## src/rtl/spi_fifo_pkg.sv

```systemverilog
// Shared types and constants for the SPI byte-buffering sequencer.
package spi_fifo_pkg;

  localparam int unsigned SPI_BYTE_W          = 8;
  localparam int unsigned SPI_FIFO_DEPTH_LOG2 = 2;

  typedef enum logic [1:0] {
    ST_IDLE,
    ST_LAUNCH,
    ST_WAIT,
    ST_DRAIN
  } seq_state_e;

endpackage

```

## src/rtl/spi_fifo_sequencer_if.sv

```systemverilog
// Register-block and frontend signals of the SPI FIFO sequencer, named from the sequencer's view.
interface spi_fifo_sequencer_if
  import spi_fifo_pkg::*;
#(
  parameter int unsigned DEPTH_LOG2 = SPI_FIFO_DEPTH_LOG2
);
  localparam int unsigned LVL_W = DEPTH_LOG2 + 1;

  logic                  flush_i;
  logic                  tx_push_i;
  logic [SPI_BYTE_W-1:0] tx_data_i;
  logic                  tx_full_o;
  logic                  tx_empty_o;
  logic [LVL_W-1:0]      tx_level_o;
  logic                  rx_pop_i;
  logic [SPI_BYTE_W-1:0] rx_data_o;
  logic                  rx_empty_o;
  logic                  rx_full_o;
  logic [LVL_W-1:0]      rx_level_o;
  logic                  rx_overrun_o;
  logic                  clear_overrun_i;
  logic                  busy_o;
  logic                  transmit_o;
  logic [SPI_BYTE_W-1:0] transmit_data_o;
  logic                  transmit_done_i;
  logic [SPI_BYTE_W-1:0] received_data_i;

  modport master (
    output flush_i, tx_push_i, tx_data_i, rx_pop_i, clear_overrun_i,
           transmit_done_i, received_data_i,
    input  tx_full_o, tx_empty_o, tx_level_o, rx_data_o, rx_empty_o, rx_full_o,
           rx_level_o, rx_overrun_o, busy_o, transmit_o, transmit_data_o
  );

  modport slave (
    input  flush_i, tx_push_i, tx_data_i, rx_pop_i, clear_overrun_i,
           transmit_done_i, received_data_i,
    output tx_full_o, tx_empty_o, tx_level_o, rx_data_o, rx_empty_o, rx_full_o,
           rx_level_o, rx_overrun_o, busy_o, transmit_o, transmit_data_o
  );

endinterface

```

## src/rtl/spi_byte_fifo.sv

```systemverilog
// Circular byte FIFO with flush and a force-pop input used to make room for a new byte.
module spi_byte_fifo
  import spi_fifo_pkg::*;
#(
  parameter int unsigned DEPTH_LOG2 = SPI_FIFO_DEPTH_LOG2
) (
  input  logic                  clk_i,
  input  logic                  rst_ni,
  input  logic                  flush_i,
  input  logic                  push_i,
  input  logic [SPI_BYTE_W-1:0] data_i,
  input  logic                  pop_i,
  input  logic                  force_pop_i,
  output logic [SPI_BYTE_W-1:0] data_o,
  output logic                  full_o,
  output logic                  empty_o,
  output logic [DEPTH_LOG2:0]   level_o
);
  localparam int unsigned DEPTH = 1 << DEPTH_LOG2;
  localparam int unsigned CNT_W = DEPTH_LOG2 + 1;

  logic [DEPTH_LOG2-1:0] wptr_q, rptr_q;
  logic [CNT_W-1:0]      count_q;
  logic [SPI_BYTE_W-1:0] mem_q [DEPTH];
  logic                  do_push_c, do_pop_c;

  assign empty_o   = (count_q == '0);
  assign full_o    = (count_q == CNT_W'(DEPTH));
  assign level_o   = count_q;
  assign data_o    = empty_o ? '0 : mem_q[rptr_q];
  // A full FIFO still accepts a push when the head leaves in the same cycle.
  assign do_pop_c  = (pop_i | force_pop_i) & ~empty_o;
  assign do_push_c = push_i & (~full_o | do_pop_c);

  always_ff @(posedge clk_i or negedge rst_ni) begin
    if (!rst_ni) begin
      wptr_q  <= '0;
      rptr_q  <= '0;
      count_q <= '0;
      for (int i = 0; i < int'(DEPTH); i++) mem_q[i] <= '0;
    end else if (flush_i) begin
      wptr_q  <= '0;
      rptr_q  <= '0;
      count_q <= '0;
    end else begin
      if (do_push_c) begin
        mem_q[wptr_q] <= data_i;
        wptr_q        <= wptr_q + DEPTH_LOG2'(1);
      end
      if (do_pop_c) rptr_q <= rptr_q + DEPTH_LOG2'(1);
      case ({do_push_c, do_pop_c})
        2'b10:   count_q <= count_q + CNT_W'(1);
        2'b01:   count_q <= count_q - CNT_W'(1);
        default: count_q <= count_q;
      endcase
    end
  end

endmodule

```

## src/rtl/spi_fifo_sequencer.sv

```systemverilog
// Buffers TX/RX bytes between the SPI register block and spi_frontend, launching one transfer per byte.
// Define SPI_FIFO_RX_OVERWRITE_EN to replace the oldest RX byte on overrun instead of dropping the newest.
module spi_fifo_sequencer
  import spi_fifo_pkg::*;
#(
  parameter int unsigned DEPTH_LOG2 = SPI_FIFO_DEPTH_LOG2
) (
  input  logic               clk_i,
  input  logic               rst_ni,
  spi_fifo_sequencer_if.slave bus
);
  seq_state_e            state_q, state_d;
  logic                  tx_pop_c, rx_push_c, rx_drop_c, rx_force_pop_c;
  logic [SPI_BYTE_W-1:0] tx_head;
  logic [SPI_BYTE_W-1:0] tx_data_q;
  logic                  transmit_q, overrun_q;

  spi_byte_fifo #(.DEPTH_LOG2(DEPTH_LOG2)) u_tx_fifo (
    .clk_i       (clk_i),
    .rst_ni      (rst_ni),
    .flush_i     (bus.flush_i),
    .push_i      (bus.tx_push_i),
    .data_i      (bus.tx_data_i),
    .pop_i       (tx_pop_c),
    .force_pop_i (1'b0),
    .data_o      (tx_head),
    .full_o      (bus.tx_full_o),
    .empty_o     (bus.tx_empty_o),
    .level_o     (bus.tx_level_o)
  );

  spi_byte_fifo #(.DEPTH_LOG2(DEPTH_LOG2)) u_rx_fifo (
    .clk_i       (clk_i),
    .rst_ni      (rst_ni),
    .flush_i     (bus.flush_i),
    .push_i      (rx_push_c),
    .data_i      (bus.received_data_i),
    .pop_i       (bus.rx_pop_i),
    .force_pop_i (rx_force_pop_c),
    .data_o      (bus.rx_data_o),
    .full_o      (bus.rx_full_o),
    .empty_o     (bus.rx_empty_o),
    .level_o     (bus.rx_level_o)
  );

  // A received byte is lost (or displaces the oldest) only if software is not popping this cycle.
  assign rx_drop_c = rx_push_c & bus.rx_full_o & ~bus.rx_pop_i;
`ifdef SPI_FIFO_RX_OVERWRITE_EN
  assign rx_force_pop_c = rx_drop_c;
`else
  assign rx_force_pop_c = 1'b0;
`endif

  always_ff @(posedge clk_i or negedge rst_ni) begin
    if (!rst_ni) state_q <= ST_IDLE;
    else         state_q <= state_d;
  end

  // Next state plus the FIFO strobes that accompany each transition.
  always_comb begin
    state_d   = state_q;
    tx_pop_c  = 1'b0;
    rx_push_c = 1'b0;
    unique case (state_q)
      ST_IDLE: begin
        if (!bus.tx_empty_o && !bus.flush_i) begin
          tx_pop_c = 1'b1;
          state_d  = ST_LAUNCH;
        end
      end
      ST_LAUNCH: state_d = ST_WAIT;
      ST_WAIT: begin
        if (bus.transmit_done_i) begin
          rx_push_c = 1'b1;
          state_d   = ST_IDLE;
        end else if (bus.flush_i) begin
          state_d = ST_DRAIN;
        end
      end
      ST_DRAIN: begin
        if (bus.transmit_done_i) state_d = ST_IDLE;
      end
      default: state_d = ST_IDLE;
    endcase
  end

  // Strobe and byte register for the frontend; the byte holds until the next pop.
  always_ff @(posedge clk_i or negedge rst_ni) begin
    if (!rst_ni) begin
      transmit_q <= 1'b0;
      tx_data_q  <= '0;
    end else begin
      transmit_q <= tx_pop_c;
      if (tx_pop_c) tx_data_q <= tx_head;
    end
  end

  always_ff @(posedge clk_i or negedge rst_ni) begin
    if (!rst_ni)                  overrun_q <= 1'b0;
    else if (bus.flush_i)         overrun_q <= 1'b0;
    else if (rx_drop_c)           overrun_q <= 1'b1;
    else if (bus.clear_overrun_i) overrun_q <= 1'b0;
  end

  assign bus.transmit_o      = transmit_q;
  assign bus.transmit_data_o = tx_data_q;
  assign bus.rx_overrun_o    = overrun_q;
  assign bus.busy_o          = (state_q != ST_IDLE) | ~bus.tx_empty_o;

endmodule
```

## src/flat_wrapper.sv

```systemverilog
// flat-port wrapper written by rule: the top's interface ports become plain ports
module spi_fifo_sequencer_flat import spi_fifo_pkg::*;
#(
  parameter int unsigned DEPTH_LOG2 = SPI_FIFO_DEPTH_LOG2
)
  (clk_i, rst_ni, bus_flush_i, bus_tx_push_i, bus_tx_data_i, bus_rx_pop_i, bus_clear_overrun_i, bus_transmit_done_i, bus_received_data_i, bus_tx_full_o, bus_tx_empty_o, bus_tx_level_o, bus_rx_data_o, bus_rx_empty_o, bus_rx_full_o, bus_rx_level_o, bus_rx_overrun_o, bus_busy_o, bus_transmit_o, bus_transmit_data_o);
  spi_fifo_sequencer_if #(.DEPTH_LOG2(DEPTH_LOG2)) bus_i ();
  input  logic clk_i;
  input  logic rst_ni;
  input wire logic [$bits(bus_i.flush_i)-1:0] bus_flush_i;
  input wire logic [$bits(bus_i.tx_push_i)-1:0] bus_tx_push_i;
  input wire logic [$bits(bus_i.tx_data_i)-1:0] bus_tx_data_i;
  input wire logic [$bits(bus_i.rx_pop_i)-1:0] bus_rx_pop_i;
  input wire logic [$bits(bus_i.clear_overrun_i)-1:0] bus_clear_overrun_i;
  input wire logic [$bits(bus_i.transmit_done_i)-1:0] bus_transmit_done_i;
  input wire logic [$bits(bus_i.received_data_i)-1:0] bus_received_data_i;
  output wire logic [$bits(bus_i.tx_full_o)-1:0] bus_tx_full_o;
  output wire logic [$bits(bus_i.tx_empty_o)-1:0] bus_tx_empty_o;
  output wire logic [$bits(bus_i.tx_level_o)-1:0] bus_tx_level_o;
  output wire logic [$bits(bus_i.rx_data_o)-1:0] bus_rx_data_o;
  output wire logic [$bits(bus_i.rx_empty_o)-1:0] bus_rx_empty_o;
  output wire logic [$bits(bus_i.rx_full_o)-1:0] bus_rx_full_o;
  output wire logic [$bits(bus_i.rx_level_o)-1:0] bus_rx_level_o;
  output wire logic [$bits(bus_i.rx_overrun_o)-1:0] bus_rx_overrun_o;
  output wire logic [$bits(bus_i.busy_o)-1:0] bus_busy_o;
  output wire logic [$bits(bus_i.transmit_o)-1:0] bus_transmit_o;
  output wire logic [$bits(bus_i.transmit_data_o)-1:0] bus_transmit_data_o;
  assign bus_i.flush_i = bus_flush_i;
  assign bus_i.tx_push_i = bus_tx_push_i;
  assign bus_i.tx_data_i = bus_tx_data_i;
  assign bus_i.rx_pop_i = bus_rx_pop_i;
  assign bus_i.clear_overrun_i = bus_clear_overrun_i;
  assign bus_i.transmit_done_i = bus_transmit_done_i;
  assign bus_i.received_data_i = bus_received_data_i;
  assign bus_tx_full_o = bus_i.tx_full_o;
  assign bus_tx_empty_o = bus_i.tx_empty_o;
  assign bus_tx_level_o = bus_i.tx_level_o;
  assign bus_rx_data_o = bus_i.rx_data_o;
  assign bus_rx_empty_o = bus_i.rx_empty_o;
  assign bus_rx_full_o = bus_i.rx_full_o;
  assign bus_rx_level_o = bus_i.rx_level_o;
  assign bus_rx_overrun_o = bus_i.rx_overrun_o;
  assign bus_busy_o = bus_i.busy_o;
  assign bus_transmit_o = bus_i.transmit_o;
  assign bus_transmit_data_o = bus_i.transmit_data_o;
  spi_fifo_sequencer #(.DEPTH_LOG2(DEPTH_LOG2)) u_core (.clk_i(clk_i), .rst_ni(rst_ni), .bus(bus_i));
endmodule
```

## config.mk

```make
export PLATFORM = asap7
export DESIGN_NAME = spi_fifo_sequencer_flat
export DESIGN_NICKNAME = d
export VERILOG_FILES = /design/src/rtl/spi_fifo_pkg.sv /design/src/rtl/spi_fifo_sequencer_if.sv /design/src/rtl/spi_byte_fifo.sv /design/src/rtl/spi_fifo_sequencer.sv /design/src/flat_wrapper.sv
export SDC_FILE = /design/constraint.sdc
export NUM_CORES = 1
export LEC_CHECK = 0
export ABC_AREA = 1
export BUFFER_PORTS_ARGS = -buffer_cell BUFx2_ASAP7_75t_R
export CAP_MARGIN = 10
export CORE_ASPECT_RATIO = 1.5
export CORE_UTILIZATION = 64
export CORNER = WC
export DETAILED_ROUTE_END_ITERATION = 16
export PLACE_DENSITY = 0.88
export RECOVER_POWER = 25
export SLEW_MARGIN = 30
export SYNTH_ARGS = -nofsm -noshare
export SYNTH_HDL_FRONTEND = slang
export SYNTH_SLANG_ARGS = --single-unit
```

## constraint.sdc

```tcl
# times in ps, capacitances in fF
create_clock -name clk_i -period 811 [get_ports clk_i]
set_input_delay 81.1 -clock clk_i [delete_from_list [all_inputs] [get_ports clk_i]]
set_output_delay 81.1 -clock clk_i [all_outputs]
set_load 5 [all_outputs]
```

==> summary.md, run 1 <==
| Metric | Value |
|---|---|
| Max Slew Vio Count | 0 |
| Normalized max-slew margin | 37.28% |
| Clk_skew | 7.760 ps |
| Post-Syn Area per Cell | 0.1416 um^2 |
| Post-CTS setup buffers | 0 |
| CTS clk-pin slew, worst paths | 43 ps |
| Core area | 112.0 um^2 |
| Critical path startpoint category | register |
| Antenna violation net count after detailed routing | 0 |
| Crit Path Category | register to primary output |
| CP cell instances | INVx1 > AO21x1 > AO21x1 > AOI21x1 > BUFx2 |
| IO buf count | 51 |
| Max Cap Viol | 0 |
| Fin cells | 750 |
| Distinct cell type count after synthesis | 28 |
| Synthesis-to-finish area growth | 15.20% |
| Synthesis Warnings | 1 |
| Dominant delay contributor by cell family on the critical path | buffers and inverters |
| Final period util | 80.20% |
| Crit end category | primary output |
| Initial DRT Pass Iterations | 4 |
| Starting density of the core | 65.00% |
| Delay of the slowest critical-path stage | 176 ps |
| Post-synth top area cell | DFFASRHQNx1 |
| Diode count | 0 |
| DRT iter0 DRCs | 115 |
| First-pass GRT wire length | 2193 um |
| Vias in the first global route | 4817 |
| Worst Hold Class | primary input to register |
| Synth Flop Type | DFFASRHQNx1 |
| Via density | 6.419 |
| CTS Buf Count | 9 |
| Share of layout cells above drive strength 1 | 19.88% |
| Via count | 4814 |
| Net count, final | 672 |
| Total clock sinks | 90 |
| Dpl hpwl | 972.3 um |
| Final Setup Violations | 0 |
| Top cell by count, worst path | AO21x1 |
| Root buffer cell | BUFx4 |
| Post_cts resized | 0 |
| RSZ-0062 raised after global routing | no |
| Fin crit period | 650.4 ps |
| DIE AREA | 161.3 um^2 |
| Slowest cell on crit path | DFFASRHQNx1 |
| Dpl cells | 733 |
| Top cell type's share of synthesized area | 46.87% |
| Yosys reg bits | 90 |
| Seq/Total Area, Yosys | 46.87% |
| Power density over the cells | 5212 nW/um^2 |
| Max VDD drop | 1.782 mV |
| Synthesized instance count | 514 |
| Pre-CTS setup slack | 275.7 ps |
| Most frequent cell after synthesis | NAND2x1 |
| Worst path arrival time | 569 ps |
| CP bufs+invs | 2 |
| LEAKAGE | 0.7672 uW |
| Status | finished, final reports clean |
| Required @ worst endpoint | 730 ps |
| FMAX | 1537 MHz |
| GP Congestion | 0.5744 |
| Hold Fails Final Rpt | 0 |
| Post-route setup slack | 160.6 ps |
| Worst hold slack | 16.65 ps |
| GRT Total Usage | 10.48% |
| CTS tree | done |
| CTS Hold Bufs | 1 |
| Cell Area, Synth | 72.78 um^2 |
| Fin area | 83.85 um^2 |
| Max FO, Critical Path | 19 |
| DIE HEIGHT | 15.06 um |
| Final TNS setup | 0 ps |
| H-tree lvl count | 3 |
| Clk Latency, worst-skew pair | 96 ps |
| Drt wl/cell | 1.705 um |
| Die width | 10.71 um |
| Dpl cell area | 82.09 um^2 |
| Remaining global-route overflow | 0 |
| Drt drc | 0 |
| Post-synth top cells | NAND2x1, DFFASRHQNx1, INVx1 |
| DRT Wirelength | 1279 um |
| Asr flop ratio synth | 100.0% |
| Largest net degree at the start of global routing | 27 |
| Synth top area cells | DFFASRHQNx1, NAND2x1, OAI21x1 |
| Rows | 48 |
| Clock Tree Buf Depth | 2 |
| Ports | 52 |
| Worst slew pin tran | 200.7 ps |
-- cell usage in the layout, fill, tap and decap left out, drive strengths merged --
cell / count
NAND2: 97
DFFASRHQN: 90
TIEHI: 90
INV: 78
BUF: 69
OAI21: 62
AO21: 44
OA21: 37
AOI21: 25
NOR2: 25
AO32: 8
AND3: 7
NAND3: 6
OR3: 3
AND2: 3
AOI211: 2
OR4: 2
NOR3: 2
AND4: 1
OA211: 1
XOR2: 1
CKINVDC: 1
-- registers in the layout (all words and copies together), names as in the netlist --
register,flops
u_core.u_tx_fifo.rptr_q,2
u_core.bus.transmit_data_o,8
u_core.u_tx_fifo.wptr_q,2
u_core.bus.rx_overrun_o,1
u_core.bus.transmit_o,1
u_core.u_tx_fifo.mem_q,32
u_core.state_q,2
u_core.u_rx_fifo.wptr_q,2
u_core.u_rx_fifo.mem_q,32
u_core.u_rx_fifo.level_o,3
u_core.u_rx_fifo.rptr_q,2
u_core.u_tx_fifo.level_o,3
-- stage by stage --
step | util [%] | power (uW)
2_1_floorplan | - | 337.0
3_3_place_gp | 72.84 | 372.4
3_5_place_dp | 73.31 | 376.2
4_1_cts | 75.22 | 438.9
5_1_grt | 74.88 | 453.8
6_report | 74.88 | 437.0
-- power by group --
group | switching, uW | leakage [uW] | internal, uW
logic | 127 | 0.509 | 83.3
clock network | 37.0 | 0.0324 | 27.2
registers | 27.8 | 0.226 | 134
-- worst paths after layout --
check | startpoint | endpoint | slack [ps] | depth (start not counted)
hold / removal | bus_received_data_i[5] | u_core.u_rx_fifo.mem_q[29]$_DFFE_PN0P_ | 17 | 2
setup reg to reg | u_core.state_q[0]$_DFFE_PN0P_ | u_core.u_tx_fifo.rptr_q[1]$_DFFE_PN0P_ | 309 | 6
hold reg to reg | u_core.u_tx_fifo.mem_q[30]$_DFFE_PN0P_ | u_core.u_tx_fifo.mem_q[30]$_DFFE_PN0P_ | 86 | 1
min in group asynchronous | rst_ni | u_core.u_rx_fifo.level_o[1]$_DFFE_PN0P_ | 27 | 2
max in group asynchronous | rst_ni | u_core.u_rx_fifo.mem_q[17]$_DFFE_PN0P_ | 478 | 4
setup / recovery | u_core.u_rx_fifo.rptr_q[0]$_DFFE_PN0P_ | bus_rx_data_o[4] | 161 | 5
-- worst register-to-register path, delay by kind of cell (launching register included) --
kind	cells	stage delay, ps
and+or+nand+nor	3	181
DFF	1	130
buffers and inverters	2	130
AOI/OAI and AO/OA	1	35
-- layout make-up --
cell class                 count  area, um^2
clock buffer                  11       1.327
timing repair buffer          58       4.228
fill                         614       28.12
tie                           90       3.937
clock inverter                 5      0.7436
sequential                    90       34.12
inverter                      74       3.324
multi-input combinational    326       33.37
tap                           96       2.799
-- layer usage --
metal	vias up	track usage (%)	wire length, um
M1	1849	-	-
M5	0	2.810	35
M6	0	0	0
M4	40	2.383	115
M7	-	0	0
M3	262	24.35	737
M2	2663	20.92	390
-- kinds of logic after synthesis --
group | count (synthesis) | share of synthesized area [%]
buffers and inverters | 97 | 7.212
AO/OA/AOI/OAI | 179 | 26.34
other | 1 | 0.06010
XOR/XNOR | 1 | 0.2204
AND/OR/NAND/NOR | 146 | 19.29
flip-flops | 90 | 46.87
Note: power is estimated with default switching activity, not from simulation.
==> inputs of run 2 (changes only) <==
- CORE_UTILIZATION: 64 -> 60
- PLACE_DENSITY: 0.88 -> 0.83
- clock period: 811 -> 670 ps (I/O delays scaled with it)
==> run 2 against run 1 <==
Against the previous run:
- sequential share of layout area fell by 0.38 points
- non-clock buffer count rose by 6
- utilization fell by 3.5 points
- clock power rose by 29%
- cell area rose by 0.94%
- die area rose by 5.6%
- cell count rose by 1.1%
==> summary.md, run 2 (synthesized netlist as in run 1, its figures left out) <==
| Metric | Value |
|---|---|
| Status | finished, final reports clean |
| Net count, final | 678 (+0.89%) |
| Drt wl/cell | 1.785 um (+4.7%) |
| Crit end category | primary output |
| Critical path startpoint category | register |
| Dpl hpwl | 1018 um (+4.7%) |
| Max Slew Vio Count | 0 (unchanged) |
| Post-route setup slack | 118.1 ps (-42.47 ps) |
| Total clock sinks | 90 (unchanged) |
| Share of layout cells above drive strength 1 | 20.30% (+0.43 points) |
| DRT iter0 DRCs | 85 (-26%) |
| Via density | 6.536 (+1.8%) |
| Ports | 52 (unchanged) |
| RSZ-0062 raised after global routing | no |
| Fin crit period | 551.9 ps |
| Initial DRT Pass Iterations | 3 (-1) |
| Root buffer cell | BUFx4 |
| Final TNS setup | 0 ps (unchanged) |
| Dpl cells | 739 (+0.82%) |
| Most frequent cells in the layout | NAND2x1, DFFASRHQNx1, TIEHIx1 |
| DIE AREA | 170.2 um^2 (+5.6%) |
| Worst reg-to-reg path cell count | 6 (unchanged) |
| GP Congestion | 0.5670 (-1.3%) |
| Most common cell after layout, fill and taps aside | NAND2x1 |
| Hold Fails Final Rpt | 0 (unchanged) |
| Rows | 49 (+2.1%) |
| Final period util | 82.37% |
| Worst slew pin tran | 188.9 ps (-11.78 ps) |
| Clock Tree Buf Depth | 2 (unchanged) |
| Starting density of the core | 61.37% (-3.6 points) |
| Area occupied by multi-input gates | 33.37 um^2 (unchanged) |
| CTS clk-pin slew, worst paths | 41 ps (-2 ps) |
| H-tree lvl count | 3 (unchanged) |
| Final-layout fill cell count | 601 (-2.1%) |
| Clk_skew | 6.626 ps (-1.133 ps) |
| Clk Latency, worst-skew pair | 95 ps (about the same) |
| CTS Buf Count | 9 (unchanged) |
| Register area | 34.12 um^2 (unchanged) |
| Pre-CTS setup slack | 183.5 ps (-92.24 ps) |
| Drt drc | 0 (unchanged) |
| Core area | 118.6 um^2 (+5.9%) |
| DRT Wirelength | 1353 um (+5.8%) |
| Max VDD drop | 2.332 mV (+31%) |
| Worst path arrival time | 485 ps (-84 ps) |
| Required @ worst endpoint | 603 ps (-127 ps) |
| Final Setup Violations | 0 (unchanged) |
| Diode count | 0 (unchanged) |
| Max FO, Critical Path | 11 (-8) |
| Antenna violation net count after detailed routing | 0 (unchanged) |
| DIE HEIGHT | 15.49 um (+2.8%) |
| Die width | 10.99 um (+2.7%) |
| Hold depth | 3 (+1) |
| Synthesis-to-finish area growth | 16.29% |
| Worst Hold Class | primary input to register |
| CTS tree | done |
| Total chip power | 537.5 uW (+23%) |
| Normalized max-slew margin | 40.96% (+3.7 points) |
| First-pass GRT wire length | 2241 um (+2.2%) |
| Layout Utilization | 71.37% (-3.5 points) |
| Power density over the cells | 6350 nW/um^2 (+22%) |
| Remaining global-route overflow | 0 (unchanged) |
| Crit Path Category | register to primary output |
| LEAKAGE | 0.7909 uW (+3.1%) |
| Fin cells | 758 (+1.1%) |
| Largest net degree at the start of global routing | 28 (+3.7%) |
| Vias in the first global route | 4698 (-2.5%) |
| IO buf count | 51 (unchanged) |
| Max Cap Viol | 0 (unchanged) |
| FMAX | 1812 MHz |
| Via count | 4954 (+2.9%) |
| GRT Total Usage | 10.09% (-0.39 points) |
[run 2: changes by cell type in the layout (fill, tap and decap cells not counted), sizes merged]
cell | before | now
INV | 78 | 76
CKINVDC | 1 | 0
BUF | 69 | 78
[run 2: what timing repair did]
| action | CTS | global route |
|---|---|---|
| hold buffers | 1 | 2 |
| setup buffers | 0 | 0 |
| gates resized for setup | 0 | 0 |
| hold endpoints to repair | 20 | 21 |
[run 2: cell type report]
| cell class | instances | share of cell area (%) |
|---|---|---|
| well taps | 98 | 3.376 |
| clock inverters | 2 | 0.2067 |
| repair buffers | 64 | 5.943 |
| clock buffers | 14 | 2.188 |
| flip-flops and latches | 90 | 40.31 |
| multi-input cells | 326 | 39.43 |
| inverters | 74 | 3.893 |
| tie cells | 90 | 4.651 |
[run 2: power by group]
part,internal [uW],switching [uW]
combinational,102,157
sequential,163,31.8
clock,41.7,40.9
[run 2: path summary, 6_finish.rpt]
| path | from | to | slack, ps |
|---|---|---|---|
| hold / removal | bus_tx_data_i[6] | u_core.u_tx_fifo.mem_q[30]$_DFFE_PN0P_ | 5 |
| max in group asynchronous | rst_ni | u_core.u_tx_fifo.mem_q[19]$_DFFE_PN0P_ | 406 |
| setup reg to reg | u_core.state_q[0]$_DFFE_PN0P_ | u_core.u_tx_fifo.rptr_q[1]$_DFFE_PN0P_ | 172 |
| min in group asynchronous | rst_ni | u_core.u_rx_fifo.mem_q[2]$_DFFE_PN0P_ | 32 |
| setup / recovery | u_core.u_rx_fifo.rptr_q[1]$_DFFE_PN0P_ | bus_rx_data_o[4] | 118 |
| hold reg to reg | u_core.u_tx_fifo.mem_q[30]$_DFFE_PN0P_ | u_core.u_tx_fifo.mem_q[30]$_DFFE_PN0P_ | 87 |
[run 2: critical path: stages (launching register included)]
cell and delay [ps]:
DFFASRHQNx1 151, INVx1 81, AO21x1 47, AO21x1 37, AOI21x1 20, BUFx2 52
[run 2: routing by layer]
metal,wire [um],GRT usage [%],vias to the layer above,share of wire (%)
M3,795,24.06,285,59
M6,0,0,0,0
M7,0,0,-,0
M2,414,19.45,2769,31
M1,-,-,1861,-
M5,35,2.950,0,2.6
M4,108,2.065,39,8.0
[run 2: stage by stage]
| stage | instance area (um^2) | hold slack (ps) |
|---|---|---|
| floorplan | 76.68 | 38.75 |
| global placement | 81.78 | 86.04 |
| detailed placement | 82.62 | 87.08 |
| CTS | 84.72 | 0.1390 |
| global route | 84.64 | 0.3145 |
| finish | 84.64 | 5.302 |
==> inputs of run 3 (changes only) <==
- clock period: 670 -> 530 ps (I/O delays scaled with it)
==> run 3 against run 2 <==
Against the previous run:
- first-iteration DRC count increased by 41%
- count of clock-buffer cells in the layout decreased by 1
- power increased by 25%
- combinational power increased by 28%
- setup slack got worse by 76 ps
- routed wire length increased by 1.6%
- register-to-register slack got worse by 120 ps
- clock skew increased by 0.88 ps
- sequential power increased by 26%
==> summary.md, run 3 (synthesized netlist as in run 1, its figures left out) <==
| Metric | Value |
|---|---|
| M2 Wirelength | 433 um (+4.6%) |
| Final-layout fill cell count | 594 (-1.2%) |
| R2r setup slk | 48 ps (-123 ps) |
| Via density | 6.425 (-1.7%) |
| Starting density of the core | 61.37% (unchanged) |
| Via count | 4992 (+0.77%) |
| Most frequent cells in the layout | NAND2x1, DFFASRHQNx1, TIEHIx1 |
| Fin crit period | 488.0 ps |
| Die width | 10.99 um (unchanged) |
| Top cell by count, worst path | AO21x1 |
| Dominant delay contributor by cell family on the critical path | buffers and inverters |
| LEAKAGE | 0.7984 uW (+0.95%) |
| Post-CTS setup buffers | 0 (unchanged) |
| Sw Ratio | 43.75% (+0.97 points) |
| Seq pwr share | 36.7% (+0.4 points) |
| Clk Latency, worst-skew pair | 95 ps (about the same) |
| Clk network pwr share | 13.9% (-1.5 points) |
| Rows | 49 (unchanged) |
| Remaining global-route overflow | 0 (unchanged) |
| Max Cap Viol | 0 (unchanged) |
| DIE AREA | 170.2 um^2 (unchanged) |
| GRT Total Usage | 10.20% (+0.11 points) |
| Core area | 118.6 um^2 (unchanged) |
| Register area | 34.12 um^2 (unchanged) |
| Psw | 293.3 uW (+28%) |
| Share of layout cells above drive strength 1 | 22.83% (+2.5 points) |
| M3 Wirelength | 782 um (-1.6%) |
| Dpl hpwl | 1013 um (-0.51%) |
| Total chip power | 670.4 uW (+25%) |
| Power density over the cells | 7828 nW/um^2 (+23%) |
| FMAX | 2049 MHz |
| RSZ-0062 raised after global routing | no |
| Ports | 52 (unchanged) |
| CTS clk-pin slew, worst paths | 42 ps (about the same) |
| Crit Path Category | register to primary output |
| Max VDD drop | 3.176 mV (+36%) |
| GP Congestion | 0.5537 (-2.3%) |
| H-tree lvl count | 3 (unchanged) |
| Worst path arrival time | 435 ps (-50 ps) |
| Max FO, Critical Path | 17 (+6) |
| Critical path startpoint category | register |
| Clock Tree Buf Depth | 2 (unchanged) |
| Largest net degree at the start of global routing | 59 (+110%) |
| Clk_skew | 7.508 ps (+0.8823 ps) |
| Root buffer cell | BUFx4 |
| Worst slew pin tran | 193.4 ps (+4.516 ps) |
| DIE HEIGHT | 15.49 um (unchanged) |
| Net count, final | 697 (+2.8%) |
| Drt wl/cell | 1.770 um (-0.86%) |
| Delay of the slowest critical-path stage | 98 ps (-52 ps) |
| IO buf count | 51 (unchanged) |
| CTS tree | done |
| DRT iter0 DRCs | 120 (+41%) |
| Vias in the first global route | 4782 (+1.8%) |
| Required @ worst endpoint | 477 ps (-126 ps) |
| Most common cell after layout, fill and taps aside | NAND2x1 |
| Synthesis-to-finish area growth | 17.67% |
| Area occupied by multi-input gates | 33.43 um^2 (+0.17%) |
| Normalized max-slew margin | 39.55% (-1.4 points) |
| First-pass GRT wire length | 2263 um (+0.98%) |
| Total clock sinks | 90 (unchanged) |
| DRT Wirelength | 1375 um (+1.6%) |
| Pint | 376.3 uW (+23%) |
| Hold Fails Final Rpt | 0 (unchanged) |
| Final period util | 92.08% |
| Drt drc | 0 (unchanged) |
| Slowest cell on crit path | DFFASRHQNx1 |
| CTS Buf Count | 9 (unchanged) |
| CP bufs+invs | 2 (unchanged) |
| Max Slew Vio Count | 0 (unchanged) |
| Crit end category | primary output |
| Status | finished, final reports clean |
| Gate power share | 49.5% (+1.1 points) |
| Dpl cells | 739 (unchanged) |
| CP cell instances | INVx1 > AO21x1 > AO21x1 > AOI21x1 > BUFx2 |
| Final Setup Violations | 0 (unchanged) |
| Final TNS setup | 0 ps (unchanged) |
| Routed length on M4 | 115 um (+6.5%) |
| Diode count | 0 (unchanged) |
| Worst Hold Class | primary input to register |
| Antenna violation net count after detailed routing | 0 (unchanged) |
| Fin cells | 777 (+2.5%) |
| Initial DRT Pass Iterations | 3 (unchanged) |
==> run 3: metrics by stage <==
stage               cell area [um^2]  worst slack (ps)  hold WS [ps]  utilization [%]
finish                         85.64             41.97         15.31            72.22
floorplan                      76.68             59.24         24.75                -
global route                   85.64             20.29         8.762            72.22
global placement               82.06             66.44         86.57            69.19
CTS                            85.29             11.30         13.64            71.92
detailed placement             82.27             60.02         86.85            69.38
==> run 3: worst paths after layout <==
check,cells past startpoint,start,to
setup / recovery,5,u_core.u_rx_fifo.rptr_q[0]$_DFFE_PN0P_,bus_rx_data_o[2]
hold / removal,4,bus_tx_data_i[0],u_core.u_tx_fifo.mem_q[24]$_DFFE_PN0P_
setup reg to reg,8,u_core.u_rx_fifo.level_o[0]$_DFFE_PN0P_,u_core.u_rx_fifo.mem_q[17]$_DFFE_PN0P_
hold reg to reg,1,u_core.u_tx_fifo.mem_q[30]$_DFFE_PN0P_,u_core.u_tx_fifo.mem_q[30]$_DFFE_PN0P_
max in group asynchronous,6,rst_ni,u_core.u_tx_fifo.mem_q[29]$_DFFE_PN0P_
min in group asynchronous,4,rst_ni,u_core.u_rx_fifo.mem_q[27]$_DFFE_PN0P_
==> run 3: what timing repair did <==
item	4_1_cts	5_1_grt
hold buffers	18	2
setup endpoints to repair	0	7
endpoints found under the hold margin	82	6
gates resized for setup	0	1
==> run 3: tightest hold or removal path, stage by stage <==
cell and delay [ps]:
BUFx2 23, BUFx2 31, NAND2x1 20, OAI21x1 13
==> run 3: final cells by class <==
class | count | share of cell area, %
repair buffers | 83 | 7.337
inverters | 74 | 3.864
multi-input cells | 326 | 39.04
tie cells | 90 | 4.597
flip-flops and latches | 90 | 39.84
clock buffers | 13 | 1.685
clock inverters | 3 | 0.3064
well taps | 98 | 3.337
==> run 3: metal layers <==
| metal | part of all wire [%] | global-route usage [%] |
|---|---|---|
| M2 | 31 | 20.56 |
| M3 | 57 | 23.30 |
| M4 | 8.4 | 2.253 |
| M5 | 3.1 | 3.235 |
| M6 | 0 | 0 |
| M7 | 0 | 0 |
==> run 3: power by group through the flow <==
stage	sequential [uW]	clock [uW]	combinational (uW)
after floorplan	243	0	272
after global placement	249	0	324
after detailed placement	250	0	329
after CTS	246	93.4	332
after global routing	249	98.2	348
final	246	93.0	332
